## src/rtl/iir_pkg.sv

```systemverilog
// Package: iir_pkg
// Shared definitions for the time-multiplexed biquad IIR filter.
//  - state_t    : controller states (IDLE, one state per MAC product, OUT)
//  - acc_width  : accumulator width needed for five DW x CW products
//  - ch_width   : channel index width, at least one bit
//  - round_sat  : round-half-up, arithmetic shift and saturation of the
//                 accumulator, carried out on a 64-bit signed value
package iir_pkg;

  typedef enum logic [2:0] {
    IDLE,
    MAC0,
    MAC1,
    MAC2,
    MAC3,
    MAC4,
    OUT
  } state_t;

  // Five products of DW+CW bits need three guard bits to never overflow.
  function automatic int acc_width(input int dw, input int cw);
    return dw + cw + 3;
  endfunction

  function automatic int ch_width(input int n);
    return (n > 1) ? $clog2(n) : 1;
  endfunction

  // Adds half an LSB of the output grid, drops the fractional bits with an
  // arithmetic shift (so ties go towards +inf) and clamps to the signed
  // dw-bit range. The caller narrows the result to dw bits.
  function automatic logic signed [63:0] round_sat(input logic signed [63:0] acc,
                                                   input int frac,
                                                   input int dw);
    logic signed [63:0] r;
    logic signed [63:0] hi;
    logic signed [63:0] lo;
    r  = (acc + (64'sd1 <<< (frac - 1))) >>> frac;
    hi = (64'sd1 <<< (dw - 1)) - 64'sd1;
    lo = -(64'sd1 <<< (dw - 1));
    if (r > hi) begin
      return hi;
    end else if (r < lo) begin
      return lo;
    end else begin
      return r;
    end
  endfunction

endpackage

```

## src/rtl/iir_hist_bank.sv

```systemverilog
// Module: iir_hist_bank
// Per-channel Direct Form I history: x[n-1], x[n-2], y[n-1], y[n-2].
// Ports:
//  clk, rst          clock, asynchronous active-low reset
//  clr               synchronous clear of every channel
//  rd_ch             channel whose history is presented on rd_*
//  rd_ok             rd_ch names an existing channel
//  rd_x1..rd_y2      history of rd_ch (zero when rd_ch is out of range)
//  wr_en, wr_ch      shift new sample/result into channel wr_ch
//  wr_x, wr_y        newest input sample and saturated output
module iir_hist_bank
  import iir_pkg::*;
#(
  parameter int DW     = 8,
  parameter int CH_CNT = 2,
  parameter int CHW    = ch_width(CH_CNT)
) (
  input  logic           clk,
  input  logic           rst,
  input  logic           clr,
  input  logic [CHW-1:0] rd_ch,
  output logic           rd_ok,
  output logic [DW-1:0]  rd_x1,
  output logic [DW-1:0]  rd_x2,
  output logic [DW-1:0]  rd_y1,
  output logic [DW-1:0]  rd_y2,
  input  logic           wr_en,
  input  logic [CHW-1:0] wr_ch,
  input  logic [DW-1:0]  wr_x,
  input  logic [DW-1:0]  wr_y
);

  logic [DW-1:0] x1_mem [CH_CNT];
  logic [DW-1:0] x2_mem [CH_CNT];
  logic [DW-1:0] y1_mem [CH_CNT];
  logic [DW-1:0] y2_mem [CH_CNT];

  // When CH_CNT fills the index space every index is a real channel.
  generate
    if (CH_CNT == (2 ** CHW)) begin : g_full
      assign rd_ok = 1'b1;
    end else begin : g_partial
      assign rd_ok = (rd_ch < CHW'(CH_CNT));
    end
  endgenerate

  always_comb begin
    rd_x1 = '0;
    rd_x2 = '0;
    rd_y1 = '0;
    rd_y2 = '0;
    if (rd_ok) begin
      rd_x1 = x1_mem[rd_ch];
      rd_x2 = x2_mem[rd_ch];
      rd_y1 = y1_mem[rd_ch];
      rd_y2 = y2_mem[rd_ch];
    end
  end

  always_ff @(posedge clk or negedge rst) begin
    if (!rst) begin
      for (int i = 0; i < CH_CNT; i++) begin
        x1_mem[i] <= '0;
        x2_mem[i] <= '0;
        y1_mem[i] <= '0;
        y2_mem[i] <= '0;
      end
    end else if (clr) begin
      for (int i = 0; i < CH_CNT; i++) begin
        x1_mem[i] <= '0;
        x2_mem[i] <= '0;
        y1_mem[i] <= '0;
        y2_mem[i] <= '0;
      end
    end else if (wr_en) begin
      x2_mem[wr_ch] <= x1_mem[wr_ch];
      x1_mem[wr_ch] <= wr_x;
      y2_mem[wr_ch] <= y1_mem[wr_ch];
      y1_mem[wr_ch] <= wr_y;
    end
  end

endmodule

```

## src/rtl/iir_biquad_tdm.sv

```systemverilog
// Module: iir_biquad_tdm
// Programmable Direct Form I biquad, signed fixed point Q(DW-FRAC).FRAC,
// shared by CH_CNT channels through one multiplier and accumulator.
//   y[n] = b0*x[n] + b1*x[n-1] + b2*x[n-2] - a1*y[n-1] - a2*y[n-2]
// Each accepted sample takes one cycle per product (MAC0..MAC4), then the
// rounded/saturated result is held in OUT until out_ready.
// Ports:
//  clk, rst            clock, asynchronous active-low reset
//  clr                 zero all history and abort the sample in flight
//  b0, b1, b2          feed-forward coefficients (signed)
//  a1, a2              feedback coefficients (signed, subtracted)
//  in_valid/in_ready   input handshake; in_ch selects the channel, x the sample
//  out_valid/out_ready output handshake; out_ch and y carry the result
module iir_biquad_tdm
  import iir_pkg::*;
#(
  parameter int DW     = 8,
  parameter int CW     = 8,
  parameter int FRAC   = 4,
  parameter int CH_CNT = 2,
  parameter int CHW    = ch_width(CH_CNT)
) (
  input  logic           clk,
  input  logic           rst,
  input  logic           clr,
  input  logic [CW-1:0]  b0,
  input  logic [CW-1:0]  b1,
  input  logic [CW-1:0]  b2,
  input  logic [CW-1:0]  a1,
  input  logic [CW-1:0]  a2,
  input  logic           in_valid,
  output logic           in_ready,
  input  logic [CHW-1:0] in_ch,
  input  logic [DW-1:0]  x,
  output logic           out_valid,
  input  logic           out_ready,
  output logic [CHW-1:0] out_ch,
  output logic [DW-1:0]  y
);

  localparam int ACC_W = acc_width(DW, CW);
  localparam int PW    = DW + CW;

  state_t state, state_nxt;

  logic signed [DW-1:0]    x_q;
  logic [CHW-1:0]          ch_q;
  logic signed [CW-1:0]    b0_q, b1_q, b2_q, a1_q, a2_q;
  logic signed [ACC_W-1:0] acc, acc_base, acc_nxt, prod_ext;
  logic signed [CW-1:0]    coef_sel;
  logic signed [DW-1:0]    op_sel;
  logic                    sub_sel;
  logic signed [PW-1:0]    prod;
  logic signed [DW-1:0]    y_res;
  logic [DW-1:0]           y_q;
  logic [CHW-1:0]          out_ch_q;
  logic                    accept;
  logic                    hist_wr;
  logic                    ch_ok;
  logic [DW-1:0]           h_x1, h_x2, h_y1, h_y2;

  assign in_ready  = (state == IDLE);
  assign out_valid = (state == OUT);
  assign accept    = in_ready & in_valid & ~clr;
  assign y         = y_q;
  assign out_ch    = out_ch_q;

  // History is written as the last product lands, whether or not the sink
  // is ready; out-of-range channels never touch the bank.
  assign hist_wr = (state == MAC4) & ~clr & ch_ok;

  iir_hist_bank #(
    .DW     (DW),
    .CH_CNT (CH_CNT),
    .CHW    (CHW)
  ) u_hist (
    .clk   (clk),
    .rst   (rst),
    .clr   (clr),
    .rd_ch (ch_q),
    .rd_ok (ch_ok),
    .rd_x1 (h_x1),
    .rd_x2 (h_x2),
    .rd_y1 (h_y1),
    .rd_y2 (h_y2),
    .wr_en (hist_wr),
    .wr_ch (ch_q),
    .wr_x  (x_q),
    .wr_y  (y_res)
  );

  always_ff @(posedge clk or negedge rst) begin
    if (!rst) begin
      state <= IDLE;
    end else begin
      state <= state_nxt;
    end
  end

  // clr overrides any handshake and always lands the controller in IDLE.
  always_comb begin
    state_nxt = state;
    case (state)
      IDLE:    if (in_valid) state_nxt = MAC0;
      MAC0:    state_nxt = MAC1;
      MAC1:    state_nxt = MAC2;
      MAC2:    state_nxt = MAC3;
      MAC3:    state_nxt = MAC4;
      MAC4:    state_nxt = OUT;
      OUT:     if (out_ready) state_nxt = IDLE;
      default: state_nxt = IDLE;
    endcase
    if (clr) begin
      state_nxt = IDLE;
    end
  end

  // One coefficient/operand pair per MAC state; feedback terms subtract.
  always_comb begin
    coef_sel = b0_q;
    op_sel   = x_q;
    sub_sel  = 1'b0;
    case (state)
      MAC1: begin
        coef_sel = b1_q;
        op_sel   = h_x1;
      end
      MAC2: begin
        coef_sel = b2_q;
        op_sel   = h_x2;
      end
      MAC3: begin
        coef_sel = a1_q;
        op_sel   = h_y1;
        sub_sel  = 1'b1;
      end
      MAC4: begin
        coef_sel = a2_q;
        op_sel   = h_y2;
        sub_sel  = 1'b1;
      end
      default: ;
    endcase
  end

  // Negation happens at accumulator width, so even the most negative
  // product is subtracted exactly. MAC0 starts a fresh sum.
  always_comb begin
    prod     = PW'(coef_sel) * PW'(op_sel);
    prod_ext = ACC_W'(prod);
    acc_base = (state == MAC0) ? '0 : acc;
    acc_nxt  = sub_sel ? (acc_base - prod_ext) : (acc_base + prod_ext);
    y_res    = DW'(round_sat(64'(acc_nxt), FRAC, DW));
  end

  // Sample, channel and coefficient snapshot so later input changes cannot
  // disturb the sample being computed.
  always_ff @(posedge clk or negedge rst) begin
    if (!rst) begin
      x_q  <= '0;
      ch_q <= '0;
      b0_q <= '0;
      b1_q <= '0;
      b2_q <= '0;
      a1_q <= '0;
      a2_q <= '0;
    end else if (accept) begin
      x_q  <= x;
      ch_q <= in_ch;
      b0_q <= b0;
      b1_q <= b1;
      b2_q <= b2;
      a1_q <= a1;
      a2_q <= a2;
    end
  end

  always_ff @(posedge clk or negedge rst) begin
    if (!rst) begin
      acc <= '0;
    end else if ((state != IDLE) && (state != OUT)) begin
      acc <= acc_nxt;
    end
  end

  // Result register: loaded once as MAC4 finishes and held through OUT.
  always_ff @(posedge clk or negedge rst) begin
    if (!rst) begin
      y_q      <= '0;
      out_ch_q <= '0;
    end else if ((state == MAC4) && !clr) begin
      y_q      <= ch_ok ? y_res : '0;
      out_ch_q <= ch_q;
    end
  end

endmodule

```

## config.mk

```make
export PLATFORM = asap7
export DESIGN_NAME = iir_biquad_tdm
export DESIGN_NICKNAME = d
export VERILOG_FILES = /design/src/rtl/iir_pkg.sv /design/src/rtl/iir_hist_bank.sv /design/src/rtl/iir_biquad_tdm.sv
export SDC_FILE = /design/constraint.sdc
export NUM_CORES = 1
export LEC_CHECK = 0
export ABC_CLOCK_PERIOD_IN_PS = 1170
export BUFFER_PORTS_ARGS = -buffer_cell BUFx2_ASAP7_75t_R
export CAP_MARGIN = 20
export CORE_MARGIN = 1
export CORE_UTILIZATION = 41
export CORNER = TC
export DETAILED_ROUTE_END_ITERATION = 8
export GPL_TIMING_DRIVEN = 0
export SETUP_SLACK_MARGIN = 15.0
export SYNTH_ARGS = -nofsm -noshare
export SYNTH_HDL_FRONTEND = slang
export SYNTH_SLANG_ARGS = --single-unit
```

## constraint.sdc

```tcl
# times in ps, capacitances in fF
create_clock -name clk -period 1170 [get_ports clk]
set_clock_uncertainty 15 [all_clocks]
set_input_delay 117 -clock clk [delete_from_list [all_inputs] [get_ports clk]]
set_output_delay 117 -clock clk [all_outputs]
set_load 3 [all_outputs]
```

Yosys cells after proc, flatten, opt, wreduce, memory -nomap -nowiden:

Cells that the tools add are included.

* $add $sub $neg: 3
* $mul: 1
* magnitude comparators: 4
* equality and inequality tests: 9
* muxes and demuxes: 37
* bitwise operators: 5
* reductions and logical operators: 9

Operator list (number)
* two-way mux 16 bit: 8
* two-way mux 8 bit: 15
* bitwise mux 16 bit: 4
* one-hot mux 8 bit (4 select lines): 2
* two-way mux 19 bit: 2
* one-hot mux 3 bit (7 select lines): 1
* adder 19 x 5 -> 20 bit, second input constant: 1
* adder 19 x 16 -> 19 bit: 1
* subtractor 19 x 16 -> 19 bit: 1
* greater-than comparator 16 x 8 -> 1 bit, second input constant: 1
* < comparator 16 x 8 -> 1 bit, second input constant: 1
* multiplier 8 x 8 -> 16 bit: 1
* == test 3 bit, second input constant: 3
* two-way mux 3 bit: 3
* demux 8 bit (select 1 bit): 1
* == test 3 x 2 -> 1 bit, second input constant: 2
* inequality test 3 bit, second input constant: 2
* AND 1 bit: 3
* == test 3 x 1 -> 1 bit, second input constant: 1
* logical AND 1 bit: 3
* zero test 3 bit: 1
* inequality test 3 x 2 -> 1 bit, second input constant: 1
* nonzero test 3 bit: 1
* greater-or-equal comparator 2 bit, second input constant: 1
* other kinds (8): 8

* register bits after elaboration: 144
* input port bits: 54
* word-level logic and storage cells: 87

Longest topological paths before layout:

Gate-level depths: netlist (run 1).

* depth after elaboration: 15
* gate-level depth with buffers: 38

By module:

Synthesis (run 1) repeated with hierarchy kept, for this count alone.

* cells, all modules: 1393
* area, all modules: 179.524 um^2

Modules (own cells, without submodules)
* iir_biquad_tdm: instances 1, cells each 1018, area an instance 128.464 um^2
* iir_hist_bank: instances 1, cells each 375, area an instance 51.059 um^2

Worst setup path before layout (run 1):

Ideal clock, no wire load.

* path type: flip-flop to flip-flop
* start: reg ch_q
* end: reg y_q[2] (netlist: y[2])
* library setup time: 8.7 ps
* data arrival time: 1312.4 ps
* data required time: 1146.3 ps
* setup slack: -166.0 ps
* stages on the path, launching flop included: 38
* buffers on the path: 6
* period minus slack after synthesis: 1336.0 ps
* cell sequence: DFFASRHQNx1 INVx1 BUFx3 BUFx2 AO21x1 OAI22x1 OR3x1 BUFx2 BUFx2 NAND2x1 XNOR2x2 FAx1 XOR2x2 FAx1 INVx1 FAx1 INVx1 OR3x1 [... 2 more ...] XNOR2x2 FAx1 INVx1 AND5x1 AO21x1 AO211x2 AO22x1 OA211x2 OR3x1 NAND3x1 AO32x1 BUFx6f XNOR2x2 OR4x1 OR3x1 OA21x2 BUFx6f AO221x1

* longest elaborated chain between the ends: 12
* elaborated cells on any way between the ends: 23
* those cells by class: add/sub: 3; mul: 1; order compare: 2; mux: 16; bitwise: 1

Ends and longest elaborated chain
* start: declaration: line iir_biquad_tdm.sv:47 `logic [CHW-1:0] ch_q;`
* start signal: assignment: line iir_biquad_tdm.sv:169 `ch_q <= in_ch;`
* NOT 1 -> 2 bit (not written as such) (*)
* two-way mux 8 bit, on equally long branches (3 in series)
* one-hot mux 8 bit (4 select lines) (*): line iir_biquad_tdm.sv:123 `case (state)`
* multiplier 8 x 8 -> 16 bit (*): line iir_biquad_tdm.sv:149 `prod = PW'(coef_sel) * PW'(op_sel);`
* adder 19 x 16 -> 19 bit or subtractor 19 x 16 -> 19 bit (tied branches): line iir_biquad_tdm.sv:152 `acc_nxt = sub_sel ? (acc_base - prod_ext) : (acc_base + prod_ext);`
* two-way mux 19 bit (*): line iir_biquad_tdm.sv:152
* adder 19 x 5 -> 20 bit (*): line iir_pkg.sv:38 `r = (acc + (64'sd1 <<< (frac - 1))) >>> frac;`
* < comparator 16 x 8 -> 1 bit: line iir_pkg.sv:43 `end else if (r < lo) begin`
* two-way mux 8 bit: line iir_pkg.sv:43
* two-way mux 8 bit (*): line iir_pkg.sv:41 `if (r > hi) begin`
* end signal: assignment: line iir_biquad_tdm.sv:192 `y_q <= ch_ok ? y_res : '0;`
* end: declaration: line iir_biquad_tdm.sv:55 `logic [DW-1:0] y_q;`

Every way passes the cells marked *; elsewhere a longest branch is shown, timed or not. The select of a mux whose other input is x is not followed.
A chain may end at the register's enable or synchronous reset.

Final worst setup path (run 1):

* start: reg state[1]
* end: reg u_hist.y1_mem[9] in the netlist's numbering

* longest elaborated chain between the ends: 12
* elaborated cells on any way between the ends: 24
* those cells by class: add/sub: 3; mul: 1; order compare: 2; eq/ne: 5; mux: 10; bitwise: 1; reduce/logical: 2

Ends and longest elaborated chain
* start: declaration: line iir_biquad_tdm.sv:44 `state_t state, state_nxt;`
* start signal: assignment: line iir_biquad_tdm.sv:96 `state <= state_nxt;`
* == test 3 bit (tied with other cells): line iir_biquad_tdm.sv:70, iir_biquad_tdm.sv:123
* one-hot mux 8 bit (4 select lines): line iir_biquad_tdm.sv:123
* multiplier 8 x 8 -> 16 bit: line iir_biquad_tdm.sv:149
* adder 19 x 16 -> 19 bit or subtractor 19 x 16 -> 19 bit (tied branches): line iir_biquad_tdm.sv:152
* two-way mux 19 bit: line iir_biquad_tdm.sv:152
* adder 19 x 5 -> 20 bit: line iir_pkg.sv:38
* < comparator 16 x 8 -> 1 bit: line iir_pkg.sv:43
* two-way mux 8 bit: line iir_pkg.sv:43
* two-way mux 8 bit: line iir_pkg.sv:41
* bitwise mux 16 bit: line iir_hist_bank.sv:79 `y1_mem[wr_ch] <= wr_y;`
* two-way mux 16 bit: line iir_hist_bank.sv:75 `end else if (wr_en) begin`
* two-way mux 16 bit: line iir_hist_bank.sv:68 `end else if (clr) begin`
* end signal: indexed assignment: line iir_hist_bank.sv:79
* end: declaration: line iir_hist_bank.sv:35 `logic [DW-1:0] y1_mem [CH_CNT];`

Parallel ways exist; a longest one is shown, timed or not. The select of a mux whose other input is x is not followed.

==> results of run 1 <==
-- cell usage in the layout, fill, tap and decap left out, types with 6 or more instances in the layout --
master         n
NAND2x2        6
AO211x2        7
NOR2x1        99
BUFx10        19
AND2x4         6
BUFx6f        29
AND2x2       119
BUFx3         84
AO32x1         6
OA21x2        34
OA22x2         6
AOI211x1       6
FAx1          51
MAJx2         18
AOI21x1       13
AND3x1        37
OR4x1         10
INVx1        113
OR2x2         18
OAI22x1       59
OR3x1         47
AO221x1       26
DFFASRHQNx1  144
NOR3x1         6
XNOR2x2       59
BUFx12f        8
AND4x1         6
AND5x1         6
OAI21x1       13
NAND2x1       65
XOR2x2        25
OA211x2       32
AO21x1       103
BUFx2        108
TIEHIx1      144
-- through the flow --
| stage | area (sq um) | instances | setup slack, ps | hold WS (ps) | setup TNS [ps] |
|---|---|---|---|---|---|
| finish | 207.3 | 1752 | -111.5 | 25.41 | -2542 |
| global placement | 190.6 | 1627 | -231.6 | 41.10 | -5528 |
| floorplan | 181.5 | 1413 | -98.70 | 39.55 | -2077 |
| global route | 207.3 | 1752 | -139.9 | 19.11 | -3248 |
| detailed placement | 191.5 | 1629 | -239.1 | 41.96 | -5768 |
| CTS | 205.8 | 1739 | -108.9 | 24.47 | -2505 |
-- kinds of logic (layout without fill, tap and decap cells) --
family | count (synthesis) | count (layout) | synth area share
and+or+nand+nor | 445 | 445 | 0.2345
other | 1 | 144 | 0.0002522
buffers and inverters | 199 | 387 | 0.06869
DFF | 144 | 144 | 0.3148
xor gates and xnor gates | 88 | 88 | 0.08172
AOI/OAI and AO/OA | 324 | 325 | 0.2264
adders and majority gates | 69 | 69 | 0.07365
-- worst paths after layout --
| check | from | endpoint | slack (ps) |
|---|---|---|---|
| max in group asynchronous | rst | acc[12]$_DFFE_PN0P_ | 1005 |
| setup reg to reg | state[1]$_DFFE_PN0P_ | u_hist.y1_mem[9]$_DFFE_PN0P_ | -112 |
| min in group clk | x[2] | x_q[2]$_DFFE_PN0P_ | 32 |
| setup / recovery | state[1]$_DFFE_PN0P_ | u_hist.y1_mem[9]$_DFFE_PN0P_ | -112 |
| hold / removal | rst | u_hist.x1_mem[8]$_DFFE_PN0P_ | 25 |
| hold reg to reg | u_hist.x1_mem[4]$_DFFE_PN0P_ | u_hist.x2_mem[4]$_DFFE_PN0P_ | 38 |
-- layer usage --
layer | GRT usage | vias to the layer above | routed length [um]
M1 | - | 4729 | -
M2 | 0.2444 | 7344 | 1658
M3 | 0.2013 | 688 | 2076
M4 | 0.02085 | 47 | 313
M5 | 0.01427 | 0 | 45
M6 | 0 | 0 | 0
M7 | 0 | - | 0
-- worst max-delay path, delay by kind of cell, from the launching register on --
kind	cells	cell delay, ps
AO/OA/AOI/OAI	7	201
adder cells (fa/ha/maj)	5	207
XOR/XNOR	3	110
flip-flops	1	70
buffers and inverters	11	274
AND/OR/NAND/NOR	13	385
-- final cells by class --
type,count,area (sq um),area share
Buffer,79,8.806,0.04248
Clock buffer,21,4.053,0.01955
Clock inverter,11,1.735,0.008370
Inverter,119,5.307,0.02560
Multi-Input combinational cell,927,107.9,0.5205
Sequential cell,144,54.59,0.2633
Tap cell,150,4.374,0.02110
Tie cell,144,6.299,0.03038
Timing Repair Buffer,157,14.23,0.06865
-- what timing repair did --
item / in CTS / in global routing
pin swaps: 58 / 40
gates cloned: 2 / 0
setup buffers: 77 / 13
resized for setup: 33 / 7
endpoints found under the setup margin: 30 / 29
-- sequential cells by signal (all words and copies together) (netlist names) --
signal and flops:
acc 19, u_hist.x1_mem 16, u_hist.x2_mem 16, u_hist.y1_mem 16, u_hist.y2_mem 16, a1_q 8, a2_q 8, b0_q 8
b1_q 8, b2_q 8, x_q 8, y 8, state 3, ch_q 1, out_ch 1
==> impl_metrics.tcl, run 1 <==
set metrics [dict create \
    hold_buffers 0 \
    vias 12810 \
    post-dp-hpwl_mm 3.093 \
    synth_area_leaders "DFFASRHQNx1 31%, AND2x2 6.3%, FAx1 6.0%" \
    cts.sinks 144 \
    path_clk_slew_ps 19 \
    synth_common_cells "144 x DFFASRHQNx1, 125 x AND2x2, 115 x INVx1" \
    period_share 1.095 \
    area_delta_synth_final_pct 19.54 \
    grt_max_degree 58 \
    synth_top_area_frac 0.3148 \
    synth.most_common_cell "DFFASRHQNx1" \
    max_slew_margin 0.5391 \
    rows 75 \
    yosys_warnings 1 \
    port_buffers 64 \
    ys_seq_area_frac 0.3148 \
    grt_overflow 0 \
    synthDistinctLibCells 52 \
    gp_congestion 0.5720 \
    clk_path_buf_depth 2 \
    grt_use_total 0.09876 \
    worst-setup-path-type "reg -> reg" \
    die_height_um 22.57 \
    drv_cap 0 \
    pin_count 65 \
    violations "negative setup slack" \
    crit_path_end_kind "flip-flop" \
    synth_top_area_cell "DFFASRHQNx1" \
    critPathSlowestCell "DFFASRHQNx1" \
    layout_setup_ws_ps -111.5 \
    required_ps 1235 \
    drive_above_1_share 0.3914 \
    grt_pass1_vias 11550 \
    arrival_ps 1347 \
    async_reset_ff_frac 1.000 \
    hold_path_class "in -> async" \
    max_freq_mhz 780.3 \
    cts_tree "built" \
    vias_per_cell 7.311 \
    grt_setup_unrepaired "true" \
    finalSetupViolCount 26 \
    die_x_um 22.57 \
    grt_pass1_wl_mm 6.336 \
    fill_cells 2144 \
    syn_inst 1270 \
    cp-start-kind "flip-flop" \
    wire_per_inst_um 2.336 \
    htreeDepth 4 \
    antenna_left 0 \
    start_util 0.4173 \
    nets 1694 \
    fin_util 0.4989 \
    insertion_delay_ps 90 \
    drc 0 \
    numCtsBuffers 17 \
    rr_worst_depth 39 \
    avgSynthCellArea_sq_um 0.1365 \
    status "finished, violations left" \
    drt_first_pass_iters 4 \
    totalWireLength_mm 4.093 \
    syn_area_sq_um 173.4 \
    min_period_ps 1282 \
    maxSlewViolCount 0 \
    worst_slew_pin_slew_ps 147.5 \
    ys_ff_latch 144 \
    synth_ff_type "DFFASRHQNx1" \
    cpPeakStageDelay_ps 70 \
    drtIter0Drc 382 \
    fp.dieArea_sq_um 509.2 \
    diodes 0 \
    hold_viol_final 0 \
    design.core.area_sq_um 415.5 \
    cts_root_buf "BUFx4" \
    crit_fanout 10 \
]
Power of run 1 is left out: the tool's default activity adds up to more than one toggle a clock period on the data nets, which glitch-free logic cannot reach.
==> run 2: changes to the inputs <==
ABC_CLOCK_PERIOD_IN_PS = 1060   (was 1170)
clock period = 1060 ps   (was 1170 ps; I/O delays follow)
==> impl_metrics.tcl, run 2 (same netlist as run 1, synthesis figures left out) <==
set metrics [dict create \
    critPathTopFamily "simple AND/OR/NAND/NOR gates" \
    fp.dieArea_sq_um 509.2 \
    largest_register_ffs 19 \
    violations "negative setup slack" \
    min_period_ps 1268 \
    max_slew_margin 0.5299 \
    drt_first_pass_iters 4 \
    rows 75 \
    hold_viol_final 0 \
    htreeDepth 4 \
    drv_cap 0 \
    area_delta_synth_final_pct 20.17 \
    finalSetupViolCount 31 \
    start_util 0.4173 \
    crit_buf_inv 12 \
    status "finished, violations left" \
    antenna_left 0 \
    cpPeakStageDelay_ps 71 \
    maxSlewViolCount 0 \
    hold_path_class "in -> async" \
    largest_register "acc" \
    wire_per_inst_um 2.311 \
    crit_path_start "ch_q$_DFFE_PN0P_" \
    numCtsBuffers 17 \
    vias_per_cell 7.315 \
    totalWireLength_mm 4.075 \
    port_buffers 64 \
    drc 0 \
    cp_common_cell "OR3x1" \
    required_ps 1126 \
    period_share 1.196 \
    fill_cells 2145 \
    rr_worst_depth 40 \
    path_clk_slew_ps 16 \
    vias 12900 \
    crit_fanout 8 \
    fin_util 0.5015 \
    pin_count 65 \
    drtIter0Drc 275 \
    cp-start-kind "flip-flop" \
    cts_root_buf "BUFx4" \
    grt_use_total 0.09822 \
    cts_tree "built" \
    r2r-start "ch_q$_DFFE_PN0P_" \
    worst_slew_pin_slew_ps 150.4 \
    cts.sinks 144 \
    drive_above_1_share 0.3974 \
    nets 1705 \
    die_height_um 22.57 \
    layout_setup_ws_ps -207.7 \
    rr_endpoint "u_hist.y1_mem[1]$_DFFE_PN0P_" \
    grt_pass1_vias 11810 \
    diodes 0 \
    gp_congestion 0.5645 \
    layout_common_cells "144 x DFFASRHQNx1, 144 x TIEHIx1, 116 x AND2x2" \
    grt_pass1_wl_mm 6.376 \
    die_x_um 22.57 \
    design.core.area_sq_um 415.5 \
    post-dp-hpwl_mm 3.092 \
    max_freq_mhz 788.8 \
    grt_overflow 0 \
    hold_ws_ps 15.56 \
    crit_path_end_kind "flip-flop" \
    r2r_setup_slack_ps -208 \
    worst-setup-path-type "reg -> reg" \
    grt_max_degree 57 \
    grt_setup_unrepaired "true" \
    arrival_ps 1334 \
    insertion_delay_ps 91 \
    worst-path-stages 40 \
    critPathSlowestCell "DFFASRHQNx1" \
    clk_path_buf_depth 2 \
]
## run 2: final cells by class
cell class / instances / area [sq um] / area share
clock buffers: 21 / 4.126 / 0.01980
flip-flops and latches: 144 / 54.59 / 0.2619
repair buffers: 168 / 15.05 / 0.07220
multi-input cells: 926 / 108.0 / 0.5183
clock inverters: 11 / 1.735 / 0.008326
tie cells: 144 / 6.299 / 0.03022
well taps: 150 / 4.374 / 0.02099
inverters: 119 / 5.307 / 0.02547
plain buffers: 80 / 8.908 / 0.04275
## run 2: how the worst max path moves through the flow
stage / endpoint / slack, ps
2_1_floorplan: y[2]$_DFFE_PN0P_ / -209
3_3_place_gp: y[1]$_DFFE_PN0P_ / -343
3_5_place_dp: y[3]$_DFFE_PN0P_ / -348
4_1_cts: u_hist.y1_mem[1]$_DFFE_PN0P_ / -208
5_1_grt: u_hist.y1_mem[10]$_DFFE_PN0P_ / -243
6_report: u_hist.y1_mem[1]$_DFFE_PN0P_ / -208
## run 2: stage by stage
stage	setup TNS (ps)	setup WS (ps)	area [sq um]	instances
2_1_floorplan	-5006	-208.5	181.8	1413
3_3_place_gp	-8939	-342.9	190.9	1627
3_5_place_dp	-9131	-348.2	191.8	1629
4_1_cts	-5250	-207.6	207.2	1752
5_1_grt	-6360	-242.8	208.4	1763
6_report	-5265	-207.7	208.4	1763
## run 2: per-layer routing
metal	share of wire	up-vias	GRT usage	routed length [um]
M7	0	-	0	0
M6	0	0	0	0
M5	0.015	0	0.01577	60
M4	0.074	51	0.02161	301
M3	0.50	606	0.2018	2050
M2	0.41	7489	0.2387	1662
M1	-	4750	-	-
## run 2: repair_timing
action / 4_1_cts / 5_1_grt
setup buffers: 91 / 16
pin swaps: 80 / 51
hold endpoints to repair: 0 / 0
gates cloned: 1 / 0
hold buffers: 0 / 0
gates resized for setup: 37 / 8
endpoints found under the setup margin: 34 / 33
Power of run 2 is left out for the same reason.
